**src/rtl/compress_wr_arbiter.sv**
```systemverilog
// compress_wr_arbiter
//   Shares one registered memory write port between NUM_CH compressor lanes.
//   Requesting lanes are granted round-robin starting at rr_ptr; the granted
//   lane's word is registered onto the write port at that lane's next
//   sequential address (base + words granted so far). Once every lane reports
//   ch_last, no lane is requesting and the output slot is empty, the block
//   moves to DONE and stays there until the next cfg_start.
//
// Ports
//   clk, rst        clock; asynchronous active-high reset
//   cfg_start       load bases, clear counters, enter RUN (ignored in RUN)
//   cfg_base_addr   per-lane base address, lane i at [i*ADDR_W +: ADDR_W]
//   ch_req/ch_data  lane write requests and words (held until acked)
//   ch_last         per-lane "no more words" level
//   ch_ack          combinational one-hot grant back to the lanes
//   wr_en/addr/data registered write port, accepted when wr_en && wr_ready
//   wr_ready        memory side accept
//   ch_word_cnt     per-lane words granted since the last cfg_start
//   busy, done      state == RUN, state == DONE
module compress_wr_arbiter #(
  parameter int NUM_CH = 4,
  parameter int ADDR_W = 16,
  parameter int DATA_W = 64
) (
  input  logic                     clk,
  input  logic                     rst,
  input  logic                     cfg_start,
  input  logic [NUM_CH*ADDR_W-1:0] cfg_base_addr,
  input  logic [NUM_CH-1:0]        ch_req,
  input  logic [NUM_CH*DATA_W-1:0] ch_data,
  input  logic [NUM_CH-1:0]        ch_last,
  output logic [NUM_CH-1:0]        ch_ack,
  output logic                     wr_en,
  output logic [ADDR_W-1:0]        wr_addr,
  output logic [DATA_W-1:0]        wr_data,
  input  logic                     wr_ready,
  output logic [NUM_CH*ADDR_W-1:0] ch_word_cnt,
  output logic                     busy,
  output logic                     done
);

  localparam int PTR_W = (NUM_CH > 1) ? $clog2(NUM_CH) : 1;

  typedef enum logic [1:0] {IDLE, RUN, DONE} state_t;

  state_t                         state_q, state_d;
  logic [PTR_W-1:0]               rr_ptr_q, rr_next;
  logic [PTR_W-1:0]               grant_idx;
  logic                           any_req;
  logic                           grant_valid;
  logic                           slot_free;
  logic                           cfg_accept;
  logic                           drain_ok;
  logic [DATA_W-1:0]              grant_data;
  logic [NUM_CH-1:0][ADDR_W-1:0]  base_q;
  logic [NUM_CH-1:0][ADDR_W-1:0]  cnt_q;

  // The output register can take a new word when empty or being drained now.
  assign slot_free   = !wr_en || wr_ready;
  assign cfg_accept  = cfg_start && (state_q != RUN);
  assign drain_ok    = (&ch_last) && !(|ch_req) && !wr_en;
  assign grant_valid = (state_q == RUN) && slot_free && any_req;
  assign grant_data  = ch_data[int'(grant_idx)*DATA_W +: DATA_W];

  assign ch_word_cnt = cnt_q;
  assign busy        = (state_q == RUN);
  assign done        = (state_q == DONE);

  // Rotating-priority search: lanes rr_ptr, rr_ptr+1, ... wrapping at NUM_CH.
  always_comb begin : grant_search
    logic [PTR_W:0] cand;
    logic           found;
    // NOTE: every variable gets a default before any conditional assignment,
    // otherwise the paths that skip it would infer a latch.
    cand      = '0;
    found     = 1'b0;
    grant_idx = rr_ptr_q;
    for (int i = 0; i < NUM_CH; i++) begin
      cand = {1'b0, rr_ptr_q} + (PTR_W+1)'(i);
      if (cand >= (PTR_W+1)'(NUM_CH)) cand = cand - (PTR_W+1)'(NUM_CH);
      if (!found && ch_req[cand[PTR_W-1:0]]) begin
        grant_idx = cand[PTR_W-1:0];
        found     = 1'b1;
      end
    end
    any_req = found;
  end

  // Pointer moves to the lane after the winner so it has lowest priority next.
  always_comb begin : rr_advance
    logic [PTR_W:0] nxt;
    nxt = {1'b0, grant_idx} + (PTR_W+1)'(1);
    if (nxt >= (PTR_W+1)'(NUM_CH)) nxt = '0;
    rr_next = nxt[PTR_W-1:0];
  end

  always_comb begin
    ch_ack = '0;
    if (grant_valid) ch_ack[grant_idx] = 1'b1;
  end

  always_comb begin
    state_d = state_q;
    case (state_q)
      IDLE:    if (cfg_start) state_d = RUN;
      RUN:     if (drain_ok)  state_d = DONE;
      DONE:    if (cfg_start) state_d = RUN;
      default: state_d = IDLE;
    endcase
  end

  // NOTE: sequential state uses non-blocking assignments so every register
  // samples pre-edge values regardless of statement order.
  always_ff @(posedge clk or posedge rst) begin
    if (rst) state_q <= IDLE;
    else     state_q <= state_d;
  end

  // NOTE: the base and counter arrays are reset explicitly because their
  // values are architecturally visible (ch_word_cnt) straight out of reset.
  always_ff @(posedge clk or posedge rst) begin
    if (rst) begin
      base_q   <= '0;
      cnt_q    <= '0;
      rr_ptr_q <= '0;
      wr_en    <= 1'b0;
      wr_addr  <= '0;
      wr_data  <= '0;
    end else begin
      if (cfg_accept) begin
        base_q   <= cfg_base_addr;
        cnt_q    <= '0;
        rr_ptr_q <= '0;
      end
      if (grant_valid) begin
        wr_en            <= 1'b1;
        wr_data          <= grant_data;
        wr_addr          <= base_q[grant_idx] + cnt_q[grant_idx];
        cnt_q[grant_idx] <= cnt_q[grant_idx] + ADDR_W'(1);
        rr_ptr_q         <= rr_next;
      end else if (wr_ready) begin
        wr_en <= 1'b0;
      end
    end
  end

endmodule

```
**config.mk**
```make
export PLATFORM = ihp-sg13g2
export DESIGN_NAME = compress_wr_arbiter
export DESIGN_NICKNAME = d
export VERILOG_FILES = /design/src/rtl/compress_wr_arbiter.sv
export SDC_FILE = /design/constraint.sdc
export NUM_CORES = 1
export LEC_CHECK = 0
export BUFFER_PORTS_ARGS = -buffer_cell sg13g2_buf_2
export CAP_MARGIN = 20
export CORE_MARGIN = 20
export CORE_UTILIZATION = 55
export DETAILED_ROUTE_END_ITERATION = 8
export PLACE_DENSITY = 0.88
export SLEW_MARGIN = 20
export SYNTH_ARGS = -nofsm -noshare
export SYNTH_HDL_FRONTEND = slang
export SYNTH_SLANG_ARGS = --single-unit
export TNS_END_PERCENT = 1
```
**constraint.sdc**
```tcl
create_clock -name clk -period 8.15 [get_ports clk]
set_input_delay 1.2225 -clock clk [delete_from_list [all_inputs] [get_ports clk]]
set_output_delay 1.2225 -clock clk [all_outputs]
set_load 0.01 [all_outputs]
```
-- Word level (Yosys, flattened, before mapping)
Cells that the tools add are included.
- $add $sub $neg: 10
- multiply operators: 0
- div/mod/pow operators: 0
- order comparisons: 11
- equality and inequality tests: 5
- shift-type cells: 1
- mux-type cells: 40
- bitwise logic cells: 0
- reduce and logical (&&, ||, !) cells: 22
- operator list (kind ; number):
    $shiftx A256 B9 Y64 ; 1
    $mux W64 ; 2
    $bmux W16 S2 ; 2
    $bwmux W64 ; 1
    $mux W16 ; 3
    $demux W16 S2 ; 1
    $mux W2 ; 13
    $add A16 B1 Y16 const B ; 1
    $add A16 B16 Y16 ; 1
    $lt A2 B3 Y1 const B ; 5
    $ge A3 B3 Y1 const B ; 4
    $mux W1 ; 11
    $logic_and A1 B1 Y1 ; 9
    $bmux W1 S2 ; 4
    $sub A2 B1 Y2 const B ; 4
    $add A2 B1 Y3 const B ; 2
    $add A2 B2 Y3 const B ; 2
    $ne A2 B1 Y1 const B ; 3
    $logic_not A1 Y1 ; 5
    $mux W4 ; 1
    $pmux W2 S2 ; 1
    $reduce_and A4 Y1 ; 1
    $reduce_bool A2 Y1 ; 2
    $reduce_or A4 Y1 ; 1
    other kinds (9) ; 9
- register bits: 213
- latch bits: 0
- bits in writable memories: 0
- bits in read-only memories: 0
- output and inout port bits: 151
- logic and storage cells: 102
- memories: 0

-- Depth between registers and ports, before layout
Gate-level depths: netlist of run 1.
- depth after elaboration: 20
- gate-level depth with buffers: 19

-- Least setup slack after synthesis of run 1
Ideal clock, no wire load.
- path kind: input to output
- start: input ch_req[2]
- end: output ch_ack[0]
- arrival: 2.634 ns
- path slack: 4.293 ns
- stages: 12
- buffers on the path: 6
- cells stage by stage: nor2b_2 or2_1 a221oi_1 buf_8 buf_16 buf_4 buf_2 nor2_1 nand2b_1 buf_1 buf_1 inv_1
- word-level cells in the longest chain between the ends: 17
- elaborated cells on any way between the ends: 29
- ends and longest elaborated chain (element ; line ; RTL):
    start, declared ; 29 ; input logic [NUM_CH-1:0] ch_req,
    $bmux W1 S2 ; 81 ; if (!found && ch_req[cand[PTR_W-1:0]]) begin
    $mux W1 (not written as such) ; 81 ;
    $mux W1 ; 81 ;
    $logic_not A1 Y1 ; 81 ;
    $logic_and A1 B1 Y1 ; 81 ;
    $mux W1 ; 81 ;
    $logic_not A1 Y1 ; 81 ;
    $logic_and A1 B1 Y1 ; 81 ;
    $mux W1 ; 81 ;
    $logic_not A1 Y1 ; 81 ;
    $logic_and A1 B1 Y1 ; 81 ;
    $mux W2 ; 81 ;
    $lt A2 B3 Y1 (not written as such) / $ge A2 B1 Y1 (equally long branches) ; 99 ; if (grant_valid) ch_ack[grant_idx] = 1'b1;
    $logic_and A1 B1 Y1 (not written as such) ; 99 ;
    $mux W1 (not written as such) ; 99 ;
    $demux W1 S2 ; 99 ;
    $mux W4 * ; 99 ;
    end, declared ; 32 ; output logic [NUM_CH-1:0] ch_ack,
Mark *: on every way between the ends. The rest lies on a longest branch, timed or not. The select of a mux whose other input is x is not followed.

-- Worst setup path in the final report of run 1
- start: input ch_req[2]
- end: output ch_ack[3]
The elaborated chain is that of the path after synthesis.

==> results of run 1 <==
-- sequential cells by signal, summed over array words and instances, names as in the netlist --
signal / flops
base_q: 64
ch_word_cnt: 64
rr_ptr_q: 2
state_q: 2
wr_addr: 16
wr_data: 64
wr_en: 1
-- synth_stat cells, drive strengths merged (5+ instances only) --
master and count:
dfrbpq 213, mux2 129, o21ai 97, mux4 96
buf 79, nand3 74, nand2 42, xnor2 31
nor2 17, inv 16, xor2 15, nand2b 11
a21oi 10, and2 10, a221oi 6, nand4 6
nor2b 6, nor3 6, or2 5
-- cell type report --
type | instances | area [um2]
Multi-Input combinational cell | 572 | 9402
Inverter | 16 | 87.09
Clock buffer | 34 | 1412
Sequential cell | 213 | 10430
Fill cell | 1471 | 10010
Timing Repair Buffer | 598 | 5215
-- final timing paths --
| path | from | to | slack (ns) | depth (start not counted) |
|---|---|---|---|---|
| max in group asynchronous | rst | wr_data[56]$_DFFE_PP0P_ | 5.38 | 8 |
| worst max register to register | rr_ptr_q[1]$_DFFE_PP0P_ | ch_word_cnt[63]$_DFF_PP0_ | 4.24 | 16 |
| worst min register to register | wr_addr[3]$_DFFE_PP0P_ | wr_addr[3]$_DFFE_PP0P_ | 0.28 | 2 |
| worst min-delay path | wr_addr[3]$_DFFE_PP0P_ | wr_addr[3]$_DFFE_PP0P_ | 0.28 | 2 |
| worst max-delay path | ch_req[2] | ch_ack[3] | 3.36 | 9 |
| min in group asynchronous | rst | wr_data[12]$_DFFE_PP0P_ | 1.30 | 2 |
-- stage by stage --
stage                     cell area, um2  util, %  hold WS [ns]
after detailed placement           25140    68.76        0.2778
after floorplan                    20650        -        0.2872
after global placement             25140    68.76        0.2745
after CTS                          26550    72.62        0.2851
final                              26550    72.62        0.2813
after global routing               26550    72.62        0.3004
-- metal layers --
metal / GRT usage [%] / share of wire (%) / vias up
Metal5: 0.5633 / 1.1 / -
Metal4: 1.602 / 5.8 / 22
Metal3: 21.00 / 42 / 431
Metal2: 34.10 / 51 / 4570
Metal1: - / - / 4669
-- worst register-to-register path: cells and delay by family (launching register included) --
kind	cells	stage delay, ns
AOI/OAI and AO/OA	3	0.97
xor gates and xnor gates	1	0.14
buffers and inverters	2	0.77
DFF	1	0.24
muxes	1	0.35
and+or+nand+nor	9	1.31
-- where the power goes --
group | switching (W) | total, W | internal (W)
Clock | 0.000294 | 0.000845 | 0.000550
Combinational | 0.000538 | 0.00123 | 0.000693
Sequential | 0.000104 | 0.00187 | 0.00177
-- kinds of logic after synthesis --
kind of cell,Yosys count,synth area share [%]
and+or+nand+nor,185,7.970
buffers and inverters,95,3.928
AOI/OAI and AO/OA,116,5.281
DFF,213,50.54
xor gates and xnor gates,46,3.234
muxes,225,29.05
==> results.yml, run 1 <==
critical_path:
  cp_data_required_time_ns: 6.93
  crit_arrival_ns: 3.57
  critical-path-top-delay-family: "buffers and inverters"
  path_buf_inv: 5
  crit_slowest_cell: "a221oi_1"
  path_class: "input port to output port"
  max_stage_delay_ns: 0.81
  crit_fanout: 8
  end_kind: "output port"
  critPathLaunchType: "input port"
  worstPathCellList: "buf_2, nor2b_2, or2_1, a221oi_1, buf_1, buf_1, nand3_1, inv_1, buf_2"
sta:
  maxSlewViolCount: 0
  setup_slack_ns: 3.361
  fin_tns_setup_ns: 0
  timing.final.crit_share_pct: 58.76
  setup_violations: 0
  rsz0062_at_grt: "no"
  slew_headroom_pct: 59.14
  drv_fanout: 0
  fmax_mhz: 208.8
  fin_skew_ns: 0.007625
  hold_viol: 0
  worst_slew_pin_slew_ns: 1.024
  post-route-min-period_ns: 4.789
logic_synthesis:
  yosysWarnings: 1
  synth_nets: 1212
  synthFlopType: "dfrbpq_1"
  avgSynthCellArea_um2: 23.46
  ys_seq_area_share_pct: 50.54
  synth_cells: 880
  netlist_area_um2: 20650
  ys_ff_latch: 213
  synth_top_area_share_pct: 50.54
  synth_top_area_cell: "dfrbpq_1"
  ys_types: 32
  synthTopCellsByArea: "dfrbpq_1 51%, mux4_1 18%, mux2_1 11%, o21ai_1 4.3%, nand3_1 3.3%"
cts:
  cts_buffer_depth: 3
  cts_tree: "done"
  clock-sinks: 213
  insertion_delay_ns: 0.30
  htree_levels: 2
  cts_inserted_buffers: 32
  cts_hold_buf: 0
  cts_root_buf: "buf_8"
  cts_resized: 0
  path_clk_slew_ns: 0.03
  post-cts-setup-buffer-count: 0
layout:
  final_cells: 1433
  layout.nets: 1765
  layout.cells.most_common: "buf_2"
  diodes: 0
  areaGrowthSynthToFinish_pct: 28.59
  drive_gt1_share_pct: 36.57
  final_cell_mix: "482 x buf_2, 213 x dfrbpq_1, 129 x mux2_1"
power:
  power_density_nw_per_um2: 148.8
  ir_drop_v: 0.003554
  leakage_nw: 859.0
  power_w: 0.003950
placed_design:
  place.gp.congestion: 0.7575
  pre_cts_ws_ns: 3.193
  place_hpwl_mm: 49.77
  io_buffers: 482
  dp.cells: 1399
run:
  drv_cap: 0
global_route:
  grt_use_total_pct: 13.93
  grt_max_degree: 9
  grt_pass1_wl_mm: 84.37
  grt_antenna_before_repair: 0
  overflow: 0
  grt_pass1_vias: 10020
floorplan:
  io_pins: 483
  die_y_um: 233.8
  initial_core_util_pct: 56.48
  die_x_um: 233.8
  core_area_um2: 36560
  nWellTaps: 0
  num_rows: 50
  die-area_um2: 54640
drt:
  post-route-drc-count: 0
  wl_metal3_mm: 25.19
  viasPerCell: 6.763
  vias: 9692
  routedWlPerCell_um: 41.36
  wl_metal4_mm: 3.423
  dr.pass1.iters: 5
  drt-total-wl_mm: 59.27
  postRouteAntennaNets: 0
  drt_first_iter_violations: 718
  wl_metal2_mm: 29.99
run_status:
  run_status: "completed"
hold_path:
  hp-class: "register to register"
Power figures use the tool's default switching activity.
==> inputs of run 2 (changes only) <==
--- a/config.mk
+++ b/config.mk
@@ -5,12 +5,13 @@
 export SDC_FILE = /design/constraint.sdc
 export NUM_CORES = 1
 export LEC_CHECK = 0
+export ABC_AREA = 1
 export BUFFER_PORTS_ARGS = -buffer_cell sg13g2_buf_2
 export CAP_MARGIN = 20
 export CORE_MARGIN = 20
-export CORE_UTILIZATION = 55
+export CORE_UTILIZATION = 46
 export DETAILED_ROUTE_END_ITERATION = 8
-export PLACE_DENSITY = 0.88
+export PLACE_DENSITY = 0.79
 export SLEW_MARGIN = 20
 export SYNTH_ARGS = -nofsm -noshare
 export SYNTH_HDL_FRONTEND = slang
==> constraint.sdc (replaced) <==
create_clock -name clk -period 4 [get_ports clk]
set_input_delay 0.6 -clock clk [delete_from_list [all_inputs] [get_ports clk]]
set_output_delay 0.6 -clock clk [all_outputs]
set_load 0.01 [all_outputs]
==> run 2 against run 1 <==
  * Core utilization decreased by 12 points
  * Non-clock buffer count grew 40
  * Via count is 21% higher
  * Hold slack better by 0.016 ns
  * Global-route usage decreased by 1.1 points
  * Critical path depth is 19 higher
  * Synthesized cell count up 41%
==> results.yml, run 2 <==
run_status:
  run_status: "completed"
drt:
  dr.pass1.iters: 5
  wl_metal4_mm: 4.093
  drt_first_iter_violations: 696
  drt-total-wl_mm: 63.74
  routedWlPerCell_um: 35.12
  postRouteAntennaNets: 0
  vias: 11680
  viasPerCell: 6.437
  wl_metal2_mm: 31.56
  post-route-drc-count: 0
  wl_metal3_mm: 27.93
floorplan:
  num_rows: 55
  core_area_um2: 43710
  die_y_um: 250.7
  die_x_um: 250.7
  nWellTaps: 0
  initial_core_util_pct: 46.73
  die-area_um2: 62860
  io_pins: 483
critical_path:
  crit_arrival_ns: 3.67
  crit_fanout: 8
  crit_slowest_cell: "xnor2_1"
  critical-path-top-delay-family: "simple AND/OR/NAND/NOR gates"
  path_class: "register to register"
  path_buf_inv: 5
  crit_start: "rr_ptr_q[0]$_DFFE_PP0P_"
  cp_data_required_time_ns: 4.18
  r2r_start: "rr_ptr_q[0]$_DFFE_PP0P_"
  critPathLaunchType: "register"
  cp_common_cell: "nand2_1"
  end_kind: "register"
  max_stage_delay_ns: 0.29
logic_synthesis:
  ys_ff_latch: 213
  synth_top_area_cell: "dfrbpq_1"
  synthFlopType: "dfrbpq_1"
  synth_cells: 1238
  synth_comb_area_leader: "compound AO/OA/AOI/OAI gates"
  synthTopCellsByCount: "213 x dfrbpq_1, 125 x nand2_1, 111 x inv_1"
  avgSynthCellArea_um2: 16.50
  synth_nets: 1570
  synthXorXnorAreaFrac_pct: 2.346
  synth_top_area_share_pct: 51.10
  yosysMostFrequentCell: "dfrbpq_1"
  synthTopCellsByArea: "dfrbpq_1 51%, mux2_1 5.7%, a22oi_1 5.3%, a221oi_1 5.0%, nand2_1 4.4%"
  synth-compound-area-share_pct: 17.52
  yosysWarnings: 1
  ys_types: 31
  ys_seq_area_share_pct: 51.10
  netlist_area_um2: 20420
  synthSimpleGateAreaFrac_pct: 16.03
  synth.mux.area_fraction_pct: 5.686
cts:
  cts_buffer_depth: 3
  cts_inserted_buffers: 32
  path_clk_slew_ns: 0.03
  cts_root_buf: "buf_8"
  insertion_delay_ns: 0.30
  cts_resized: 0
  post-cts-setup-buffer-count: 0
  htree_levels: 2
  clock-sinks: 213
  cts_hold_buf: 0
  cts_tree: "done"
hold_path:
  hp-start: "wr_addr[14]$_DFFE_PP0P_"
  hp-class: "register to register"
global_route:
  grt_use_total_pct: 12.86
  grt_antenna_before_repair: 0
  overflow: 0
  grt_pass1_wl_mm: 90.91
  grt_max_degree: 9
  grt_pass1_vias: 11460
layout:
  layout.nets: 2147
  drive_gt1_share_pct: 30.14
  multi_input_area_um2: 8495
  diodes: 0
  n_fill_cell: 2254
  areaGrowthSynthToFinish_pct: 29.72
  seq_area_um2: 10430
  layout.cells.most_common: "buf_2"
  final_cell_mix: "482 x buf_2, 213 x dfrbpq_1, 156 x buf_1"
sta:
  slew_headroom_pct: 86.40
  hold_viol: 0
  fin_tns_setup_ns: 0
  fin_skew_ns: 0.01203
  maxSlewViolCount: 0
  rsz0062_at_grt: "no"
  drv_fanout: 0
  post-route-min-period_ns: 3.497
  setup_violations: 0
  fmax_mhz: 285.9
  timing.final.crit_share_pct: 87.43
  worst_slew_pin_slew_ns: 0.3411
placed_design:
  io_buffers: 482
  place.gp.congestion: 0.6097
  place_hpwl_mm: 54.42
run:
  drv_cap: 0
[run 2: metrics by stage]
step | hold slack, ns | instances | util, % | worst slack [ns] | cell area, um2
after floorplan | 0.2705 | 1238 | - | 0.9555 | 20430
after global placement | 0.2871 | 1781 | 57.39 | 0.4756 | 25080
after detailed placement | 0.2890 | 1781 | 57.39 | 0.3631 | 25080
after CTS | 0.2979 | 1815 | 60.62 | 0.5598 | 26500
after global routing | 0.3109 | 1815 | 60.62 | 0.1184 | 26500
final | 0.2975 | 1815 | 60.62 | 0.5027 | 26500
[run 2: path summary, 6_finish.rpt]
| kind | to | slack (ns) | depth (start not counted) |
|---|---|---|---|
| worst min-delay path | wr_addr[14]$_DFFE_PP0P_ | 0.30 | 2 |
| worst max register to register | wr_addr[14]$_DFFE_PP0P_ | 0.50 | 28 |
| min in group asynchronous | wr_data[45]$_DFFE_PP0P_ | 0.61 | 2 |
| max in group asynchronous | wr_addr[3]$_DFFE_PP0P_ | 2.41 | 6 |
| worst min register to register | wr_addr[14]$_DFFE_PP0P_ | 0.30 | 2 |
| worst max-delay path | wr_addr[14]$_DFFE_PP0P_ | 0.50 | 28 |
[run 2: logic make-up after synthesis]
family / Yosys count
and+or+nand+nor: 384
AOI/OAI and AO/OA: 332
buffers and inverters: 212
DFF: 213
muxes: 64
xor gates and xnor gates: 33
[run 2: per-layer routing]
metal / global-route usage (%) / vias to the layer above / share of wire, %
Metal1: - / 5661 / -
Metal2: 31.73 / 5474 / 50
Metal3: 19.94 / 527 / 44
Metal4: 1.109 / 22 / 6.4
Metal5: 0 / - / 0.24
[run 2: layout make-up]
| type | count | area share (%) |
|---|---|---|
| Inverter | 117 | 2.452 |
| Clock buffer | 34 | 5.328 |
| Multi-Input combinational cell | 813 | 32.06 |
| Timing Repair Buffer | 638 | 20.78 |
| Sequential cell | 213 | 39.38 |
[run 2: tightest hold or removal path, cell delays in order, from the launching register on]
cell      delay, ns
dfrbpq_1       0.17
nand2_1        0.04
nand2_1        0.05
Power of run 2 is left out: the tool's default activity adds up to more than one toggle a clock period on the data nets, which glitch-free logic cannot reach.
==> inputs of run 3 (changes only) <==
--- a/config.mk
+++ b/config.mk
@@ -11,7 +11,10 @@
 export CORE_MARGIN = 20
 export CORE_UTILIZATION = 46
 export DETAILED_ROUTE_END_ITERATION = 8
+export GPL_TIMING_DRIVEN = 0
 export PLACE_DENSITY = 0.79
+export SETUP_SLACK_MARGIN = 0.3
+export SKIP_LAST_GASP = 1
 export SLEW_MARGIN = 20
 export SYNTH_ARGS = -nofsm -noshare
 export SYNTH_HDL_FRONTEND = slang
==> run 3 against run 2 <==
  * Routed wire length up 17%
  * Setup slack got worse by 0.017 ns
  * Sequential share of layout area down 1.2 points
  * Die area unchanged
  * First-iteration DRC count grew 51%
  * Clock skew rose by 0.0024 ns
  * Via count increased by 9.0%
  * Highest routed layer unchanged
==> results.yml, run 3 (synthesized netlist as in run 2, its figures left out) <==
global_route:
  overflow: 0
  grt.busiest_layer: "Metal2"
  grt_pass1_vias: 12130
  metal3_usage_pct: 23.76
  use_metal4_pct: 0.8791
  grt_max_degree: 9
  grt_pass1_wl_mm: 103.0
  grt_antenna_before_repair: 0
  grt_use_total_pct: 14.98
  metal2_usage_pct: 36.71
sta:
  maxSlewViolCount: 0
  fin_skew_ns: 0.01443
  post-route-min-period_ns: 3.515
  fmax_mhz: 284.5
  drv_fanout: 0
  setup_violations: 0
  timing.final.crit_share_pct: 87.87
  rsz0062_at_grt: "no"
  worst_slew_pin_slew_ns: 0.4125
  setup_slack_ns: 0.4853
  slew_headroom_pct: 83.55
  hold_viol: 0
placed_design:
  io_buffers: 482
  pre_cts_ws_ns: -0.2527
  place_hpwl_mm: 62.67
  place.gp.congestion: 0.6129
drt:
  wl_metal2_mm: 35.74
  postRouteAntennaNets: 0
  drt-total-wl_mm: 74.44
  wl_metal4_mm: 5.036
  dr.pass1.iters: 5
  vias: 12730
  routedWlPerCell_um: 39.47
  drt_first_iter_violations: 1049
  viasPerCell: 6.752
  wl_metal3_mm: 33.51
  post-route-drc-count: 0
cts:
  path_clk_slew_ns: 0.03
  cts_tree: "done"
  cts_root_buf: "buf_8"
  cts_buffer_depth: 3
  clock-sinks: 213
  htree_levels: 2
  cts_inserted_buffers: 32
  insertion_delay_ns: 0.31
floorplan:
  num_rows: 55
  die-area_um2: 62860
  nWellTaps: 0
  io_pins: 483
  die_y_um: 250.7
  core_area_um2: 43710
  die_x_um: 250.7
  initial_core_util_pct: 46.73
critical_path:
  crit_arrival_ns: 2.91
  cp_data_required_time_ns: 3.40
  critical-path-top-delay-family: "buffers and inverters"
  path_class: "register to output port"
  regToRegSetupSlack_ns: 0.50
  crit_fanout: 8
  end_kind: "output port"
  max_stage_delay_ns: 0.21
  cp_common_cell: "buf_4"
  critPathLaunchType: "register"
  r2r_end: "ch_word_cnt[31]$_DFF_PP0_"
  path_buf_inv: 15
  r2r_start: "rr_ptr_q[0]$_DFFE_PP0P_"
  r2r_cells: 40
  crit_slowest_cell: "xor2_1"
hold_path:
  hp-class: "register to register"
  hp-start: "wr_addr[14]$_DFFE_PP0P_"
  holdPathEnd: "wr_addr[14]$_DFFE_PP0P_"
  holdPathStages: 2
layout:
  layout.nets: 2218
  multi_input_area_um2: 8513
  areaGrowthSynthToFinish_pct: 33.68
  seq_area_um2: 10440
  layout.cells.most_common: "buf_2"
  diodes: 0
  final_cell_mix: "499 x buf_2, 212 x dfrbpq_1, 182 x buf_1"
  drive_gt1_share_pct: 31.60
  n_fill_cell: 2275
run:
  drv_cap: 0
run_status:
  run_status: "completed"
## run 3: cell count changes in the layout (fill, tap and decap cells not counted), sizes merged
cell / previous run / this run
dlygate4sd1: 0 / 1
dlygate4sd2: 0 / 1
buf: 672 / 741
## run 3: layout make-up
type / count / area share (%)
Inverter: 117 / 2.386
Timing Repair Buffer: 614 / 19.87
Multi-Input combinational cell: 813 / 31.18
Sequential cell: 213 / 38.22
Clock buffer: 34 / 5.170
Buffer: 95 / 3.170
## run 3: how the worst max path moves through the flow
stage | depth (start not counted) | to | startpoint
6_report | 25 | ch_ack[1] | rr_ptr_q[0]$_DFFE_PP0P_
5_1_grt | 25 | ch_ack[1] | rr_ptr_q[0]$_DFFE_PP0P_
4_1_cts | 28 | wr_addr[14]$_DFFE_PP0P_ | rr_ptr_q[0]$_DFFE_PP0P_
3_5_place_dp | 24 | ch_ack[1] | ch_req[0]
3_3_place_gp | 32 | wr_addr[15]$_DFFE_PP0P_ | ch_req[0]
2_1_floorplan | 36 | ch_word_cnt[15]$_DFF_PP0_ | ch_req[0]
## run 3: layer usage
layer	vias to the layer above	share of wire [%]
Metal3	693	45
Metal2	6209	48
Metal4	22	6.8
Metal5	-	0.21
Metal1	5810	-
## run 3: tightest hold or removal path: cells and delay by family (launching register included)
family / cells / cell delay, ns
simple gates: 2 / 0.08
flops: 1 / 0.17
## run 3: stage by stage
step | hold slack (ns) | instances | setup TNS [ns] | util, % | cell area, um2
after floorplan | 0.2705 | 1238 | 0 | - | 20430
after global placement | 0.2837 | 1720 | 0 | 56.74 | 24800
after detailed placement | 0.2871 | 1841 | -4.949 | 58.75 | 25680
after CTS | 0.2954 | 1876 | 0 | 62.08 | 27130
after global routing | 0.3039 | 1886 | 0 | 62.47 | 27300
final | 0.2915 | 1886 | 0 | 62.47 | 27300
## run 3: what timing repair did
action / CTS / global route
endpoints found under the setup margin: 79 / 78
setup buffers: 1 / 10
gates resized for setup: 16 / 23
hold buffers: 0 / 0
pin swaps: 2 / 9
Power of run 3 is left out for the same reason.
